--- src/rtl/fila_pkg.sv ---
// Shared constants and types for the fila byte queue and its read-side controller.
package fila_pkg;
  localparam int DATA_W     = 8;
  localparam int FILA_DEPTH = 8;

  typedef enum logic [1:0] {
    IDLE    = 2'd0,
    REQ     = 2'd1,
    CAPTURE = 2'd2,
    SETTLE  = 2'd3
  } leitor_state_t;
endpackage

--- src/rtl/leitor_fila.sv ---
// Read-side controller for fila: pops one byte at a time, holds it in a
// single-entry buffer and hands it downstream over valid/ready.
module leitor_fila
  import fila_pkg::*;
#(
  parameter int SETTLE_CYCLES = 2
) (
  input  logic              clk_10KHz,
  input  logic              reset,
  input  logic              enable_in,
  input  logic [DATA_W-1:0] len_in,
  input  logic [DATA_W-1:0] data_in,
  output logic              dequeue_out,
  output logic [DATA_W-1:0] data_out,
  output logic              valid_out,
  input  logic              ready_in,
  output logic [7:0]        count_out,
  output logic              busy_out
);

  localparam logic [3:0] SETTLE_LOAD = 4'(SETTLE_CYCLES - 1);

  leitor_state_t state, next_state;
  logic [3:0]    settle_cnt;
  logic          capture;
  logic          transfer;

  // NOTE: sequential state uses non-blocking assignments so every flop samples
  // pre-edge values regardless of the order the always blocks are evaluated.
  always_ff @(posedge clk_10KHz or posedge reset) begin
    if (reset) begin
      state <= IDLE;
    end else begin
      state <= next_state;
    end
  end

  // NOTE: next_state gets a default before the case so no path leaves it
  // unassigned, which would otherwise infer a latch.
  always_comb begin
    next_state = state;
    unique case (state)
      IDLE:    if (enable_in && (len_in != '0) && !valid_out) next_state = REQ;
      REQ:     next_state = CAPTURE;
      CAPTURE: next_state = SETTLE;
      SETTLE:  if (settle_cnt == '0) next_state = IDLE;
      default: next_state = IDLE;
    endcase
  end

  always_comb begin
    busy_out = (state != IDLE);
    capture  = (state == CAPTURE);
    transfer = valid_out && ready_in;
  end

  // Dedicated flop so the pulse toward the queue never glitches on a
  // multi-bit state change.
  always_ff @(posedge clk_10KHz or posedge reset) begin
    if (reset) begin
      dequeue_out <= 1'b0;
    end else begin
      dequeue_out <= (state == IDLE) && (next_state == REQ);
    end
  end

  // len_in trails the queue shift by a cycle, so SETTLE waits it out.
  always_ff @(posedge clk_10KHz or posedge reset) begin
    if (reset) begin
      settle_cnt <= '0;
    end else if (capture) begin
      settle_cnt <= SETTLE_LOAD;
    end else if ((state == SETTLE) && (settle_cnt != '0)) begin
      settle_cnt <= settle_cnt - 4'd1;
    end
  end

  // Hold register and delivery counter run independently of the FSM.
  always_ff @(posedge clk_10KHz or posedge reset) begin
    if (reset) begin
      data_out  <= '0;
      valid_out <= 1'b0;
      count_out <= '0;
    end else begin
      if (capture) begin
        data_out  <= data_in;
        valid_out <= 1'b1;
      end else if (transfer) begin
        valid_out <= 1'b0;
      end
      if (transfer) begin
        count_out <= count_out + 8'd1;
      end
    end
  end

endmodule

--- config.mk ---
export PLATFORM = ihp-sg13g2
export DESIGN_NAME = leitor_fila
export DESIGN_NICKNAME = d
export VERILOG_FILES = /design/src/rtl/fila_pkg.sv /design/src/rtl/leitor_fila.sv
export SDC_FILE = /design/constraint.sdc
export NUM_CORES = 1
export LEC_CHECK = 0
export BUFFER_PORTS_ARGS = -buffer_cell sg13g2_buf_4
export CORE_MARGIN = 30
export CORE_UTILIZATION = 30
export DETAILED_ROUTE_END_ITERATION = 8
export PLACE_DENSITY = 0.64
export RECOVER_POWER = 100
export SLEW_MARGIN = 30
export SYNTH_ARGS = -nofsm -noshare
export SYNTH_HDL_FRONTEND = slang
export SYNTH_SLANG_ARGS = --single-unit
--- constraint.sdc ---
create_clock -name clk_10KHz -period 0.95 [get_ports clk_10KHz]
set_input_delay 0.1425 -clock clk_10KHz [delete_from_list [all_inputs] [get_ports clk_10KHz]]
set_output_delay 0.1425 -clock clk_10KHz [all_outputs]
set_load 0.02 [all_outputs]
==> impl_metrics.ini, run 1 <==
[worst_setup_path]
setup.worst_path.class = reg -> reg
cp_max_fo = 8
rr_worst_depth = 4
required_ps = 1020
crit_arrival_ps = 950
end_kind = flop
cp-start-kind = flop

[sta]
grt_setup_unrepaired = false
whs_ps = 118.8
maxSlewViolCount = 0
period_needed_ps = 878.6
finalSetupViolCount = 0
period_share_pct = 92.48
skew_ps = 2.959
finalHoldViolCount = 0
drv_fanout = 0
maxSlewHeadroom_pct = 91.07
fmaxAchievable_mhz = 1138
tightest_slew_ps = 223.8
fin_tns_setup_ps = 0

[drt]
routedWlPerCell_um = 29.15
vias = 754
wl_metal4_um = 10
wl_metal2_um = 2518
antenna_left = 0
drt_pass1_iterations = 3
first_iter_violations = 31
drc = 0
routed_wl_um = 3993
vias_per_cell = 5.504
route.metal3.wl_um = 1464

[place]
gp_congestion = 0.4970
dpl.cell_count = 130
hpwl_um = 3454
portBuffers = 38

[job]
cap_violations = 0

[synthesis]
synthCells = 88
synth_area_sq_um = 1851
ys_ff_latch = 24
yosys-top-cells-area = dfrbpq_1, mux2_1, xnor2_1
avgSynthCellArea_sq_um = 21.03
ys_seq_area_share_pct = 63.53
synth_top_area_cell = dfrbpq_1
yosys.area.top_type_share_pct = 63.53
syn_nets = 108
yosysWarnings = 1
ys_types = 20

[pwr]
switchingPower_w = 0.0009510
p_int_w = 0.002540
total_power_w = 0.003491
p_sw_share_pct = 27.24
seqPwrFrac_pct = 59.4
power_frac_clock_pct = 11.0
p_per_area_nw_per_um2 = 1468
ir_worst_vdd_mv = 4.856
p_leak_nw = 232.7
pwr-share-comb_pct = 29.6

[cts]
holdBufCountCts = 0
cts.reportedPaths.clkPinSlew_ps = 40
cts-buffers-inserted = 5
clock-root-buffer = buf_4
clock_path_buffers = 2
cts_sinks = 24
insertion_delay_ps = 190
cts_htree_levels = 2
cts_tree = done

[cells_and_area]
antenna_cells = 0
final_layout_size_suffix_gt1_share_pct = 17.52
layout.cells.non_filler = 137
layout_common_cells = buf_1, dfrbpq_1, buf_4, mux2_1, inv_1
nets = 159
final_common_cell = buf_1
finalCoreUtilization_pct = 40.21
synthToLayoutAreaGrowth_pct = 28.53

[global_routing]
grt_pass1_wl_um = 5911
grt_max_degree = 9
grt_pass1_vias = 770
grt.total_usage_pct = 2.938
antenna_found_initial = 0
overflow = 0

[floorplan]
dieArea_sq_um = 19190
die_y_um = 138.5
core_area_sq_um = 5915
die_w_um = 138.5
io_pins = 39
initial_utilization_pct = 31.29
tap_cells = 0
rows = 20

[min_path]
hold_class = in -> reg
worstHoldPathCells = 2

[status]
outcome = complete, no violations
cells in the mapped netlist:
cell type and instances:
dfrbpq_1 24, mux2_1 8, inv_1 7, nand2_1 6, nand3_1 6, nor2_1 6
o21ai_1 6, xnor2_1 6, nor3_1 3, nor4_1 3, a21o_1 2, buf_2 2
xor2_1 2, a21oi_1 1, and2_1 1, and4_1 1, nand2b_1 1, nand4_1 1
or2_1 1, or4_1 1
power groups by stage:
| stage | sequential, W | clock (W) | combinational, W |
|---|---|---|---|
| after floorplan | 0.00225 | 0 | 0.000492 |
| after global placement | 0.00210 | 0 | 0.00124 |
| after detailed placement | 0.00211 | 0 | 0.00127 |
| after CTS | 0.00210 | 0.000403 | 0.00127 |
| after global routing | 0.00211 | 0.000433 | 0.00114 |
| final | 0.00207 | 0.000385 | 0.00103 |
registers in the layout, summed over array words and instances (netlist names):
signal / cells
count_out: 8
data_out: 8
settle_cnt: 4
state: 2
dequeue_out: 1
valid_out: 1
critical path, cell delays in order, from the launching register on:
cell and delay, ps:
dfrbpq_1 240, inv_1 80, nand2_1 80, buf_2 170, mux2_1 190
what timing repair did:
item,4_1_cts,5_1_grt
setup buffers,0,2
gates resized for setup,0,0
setup endpoints to repair,0,2
through the flow:
step | instance area, sq um | worst slack, ps
6_report | 2379 | 71.45
5_1_grt | 2379 | 8.018
4_1_cts | 2502 | 62.58
3_5_place_dp | 2429 | 74.40
3_3_place_gp | 2429 | 95.78
2_1_floorplan | 1851 | 85.13
final timing paths:
check / start / end / slack (ps)
setup / recovery: state[0] / data_out[6] / 70
hold / removal: ready_in / valid_out / 120
setup reg to reg: state[0] / data_out[6] / 70
hold reg to reg: count_out[7] / count_out[7] / 280
max in group asynchronous: reset / settle_cnt[2] / 340
min in group asynchronous: reset / count_out[7] / 320
area by class of cell:
cell class,instances,area (sq um)
fill,371,3536
multi-input combinational,55,618.7
clock buffer,5,72.58
inverter,7,38.10
timing repair buffer,46,473.6
sequential,24,1176
layer usage:
metal   global-route usage (%)  part of all wire [%]
Metal4                       0                  0.25
Metal5                       0                     0
Metal3                   4.146                    37
Metal2                   8.051                    63
kinds of logic (layout without fill, tap and decap cells):
| kind of cell | count (synthesis) | count (layout) | synth area share, % |
|---|---|---|---|
| buffers and inverters | 9 | 58 | 3.039 |
| muxes | 8 | 8 | 7.843 |
| xor gates and xnor gates | 8 | 8 | 6.275 |
| AOI/OAI and AO/OA | 9 | 9 | 4.804 |
| and+or+nand+nor | 30 | 30 | 14.51 |
| DFF | 24 | 24 | 63.53 |
(Power assumes the default switching activity.)
==> run 2: changes to the inputs <==
==> constraint.sdc (replaced) <==
create_clock -name clk_10KHz -period 0.95 [get_ports clk_10KHz]
set_input_delay 0.095 -clock clk_10KHz [delete_from_list [all_inputs] [get_ports clk_10KHz]]
set_output_delay 0.095 -clock clk_10KHz [all_outputs]
set_load 0.02 [all_outputs]
==> impl_metrics.ini, run 2 (same netlist as run 1, synthesis figures left out) <==
[drt]
vias_per_cell = 5.416
first_iter_violations = 38
routedWlPerCell_um = 29.54
drt_pass1_iterations = 3
vias = 742
antenna_left = 0
routed_wl_um = 4047
drc = 0

[cells_and_area]
layout_common_cells = buf_1, dfrbpq_1, buf_4, mux2_1, inv_1
final_layout_size_suffix_gt1_share_pct = 18.25
nets = 159
finalCoreUtilization_pct = 40.40
synthToLayoutAreaGrowth_pct = 29.12
top_regs = count_out (8), data_out (8), settle_cnt (4)
fillCellCount = 376
antenna_cells = 0
layout.cells.non_filler = 137
final_common_cell = buf_1

[pwr]
seqPwrFrac_pct = 59.4
switchingPower_w = 0.0009519
p_sw_share_pct = 27.26
pwr-share-comb_pct = 29.4
p_leak_nw = 231.2
total_power_w = 0.003492
ir_worst_vdd_mv = 4.691
p_per_area_nw_per_um2 = 1461
p_int_w = 0.002540
power_frac_clock_pct = 11.2

[global_routing]
grt_pass1_vias = 817
overflow = 0
grt_max_degree = 9
grt_pass1_wl_um = 6026
antenna_found_initial = 0
grt.total_usage_pct = 2.964

[sta]
fmaxAchievable_mhz = 1155
whs_ps = 68.81
skew_ps = 1.546
maxSlewHeadroom_pct = 90.52
fin_tns_setup_ps = 0
finalSetupViolCount = 0
period_share_pct = 91.16
tightest_slew_ps = 237.6
maxSlewViolCount = 0
grt_setup_unrepaired = false
drv_fanout = 0
period_needed_ps = 866.0
finalHoldViolCount = 0

[worst_setup_path]
slowest_stage = dfrbpq_1
required_ps = 1010
cp_cell_sequence = nand4_1 > buf_1 > nor2_1 > xnor2_1
cp-start-kind = flop
critical-path-max-stage-delay_ps = 220
setup.worst_path.class = reg -> reg
cp_max_fo = 4
crit_arrival_ps = 930
end_kind = flop

[place]
gp_congestion = 0.4952
portBuffers = 38
hpwl_um = 3465
dpl.cell_count = 130

[floorplan]
die_y_um = 138.5
rows = 20
io_pins = 39
core_area_sq_um = 5915
initial_utilization_pct = 31.29
die_w_um = 138.5
dieArea_sq_um = 19190
tap_cells = 0

[cts]
clock-root-buffer = buf_4
cts_tree = done
insertion_delay_ps = 190
cts_sinks = 24
cts-buffers-inserted = 5
cts_htree_levels = 2
cts.reportedPaths.clkPinSlew_ps = 40
clock_path_buffers = 2

[min_path]
hold_class = in -> reg

[job]
cap_violations = 0

[status]
outcome = complete, no violations
==> run 2: cell types whose count changed in the layout (fill, tap and decap cells not counted) <==
cell | before | now
nor4_2 | 0 | 1
nor4_1 | 3 | 2
==> run 2: metal layers <==
layer	vias to the layer above	wire, um	global-route usage [%]
Metal5	-	0	0
Metal4	0	10	0
Metal3	4	1440	4.073
Metal2	319	2596	8.261
Metal1	419	-	-
==> run 2: layout make-up <==
cell class | count | area, sq um | share of cell area [%]
Multi-Input combinational cell | 55 | 629.6 | 26.35
Timing Repair Buffer | 46 | 473.6 | 19.82
Clock buffer | 5 | 72.58 | 3.037
Sequential cell | 24 | 1176 | 49.20
Inverter | 7 | 38.10 | 1.595
==> run 2: power by group through the flow <==
stage | Combinational [W] | Clock, W | Sequential [W]
floorplan | 0.000492 | 0 | 0.00225
global route | 0.00114 | 0.000432 | 0.00212
global placement | 0.00123 | 0 | 0.00210
detailed placement | 0.00125 | 0 | 0.00212
finish | 0.00103 | 0.000392 | 0.00207
CTS | 0.00126 | 0.000410 | 0.00210
==> run 2: critical path, delay by kind of cell (launching register included) <==
kind,cells,cell delay (ps)
XOR/XNOR,1,100
buffers and inverters,1,120
flip-flops,1,220
AND/OR/NAND/NOR,2,300
==> run 2: stage by stage <==
step	instance area, sq um	setup WS (ps)
2_1_floorplan	1851	85.13
3_3_place_gp	2433	119.2
3_5_place_dp	2433	72.77
4_1_cts	2506	56.07
5_1_grt	2390	16.22
6_report	2390	83.99
==> run 2: final timing paths <==
path / from / endpoint / slack (ps) / depth (start not counted)
max in group asynchronous: reset / count_out[0] / 330 / 3
hold reg to reg: count_out[7] / count_out[7] / 280 / 1
setup reg to reg: count_out[1] / count_out[5] / 80 / 4
hold / removal: ready_in / valid_out / 70 / 2
setup / recovery: count_out[1] / count_out[5] / 80 / 4
min in group asynchronous: reset / data_out[3] / 310 / 2
==> run 2: timing repair <==
action	in CTS	in global routing
endpoints found under the setup margin	0	2
resized for setup	0	1
setup buffers	0	2
hold buffers	0	0
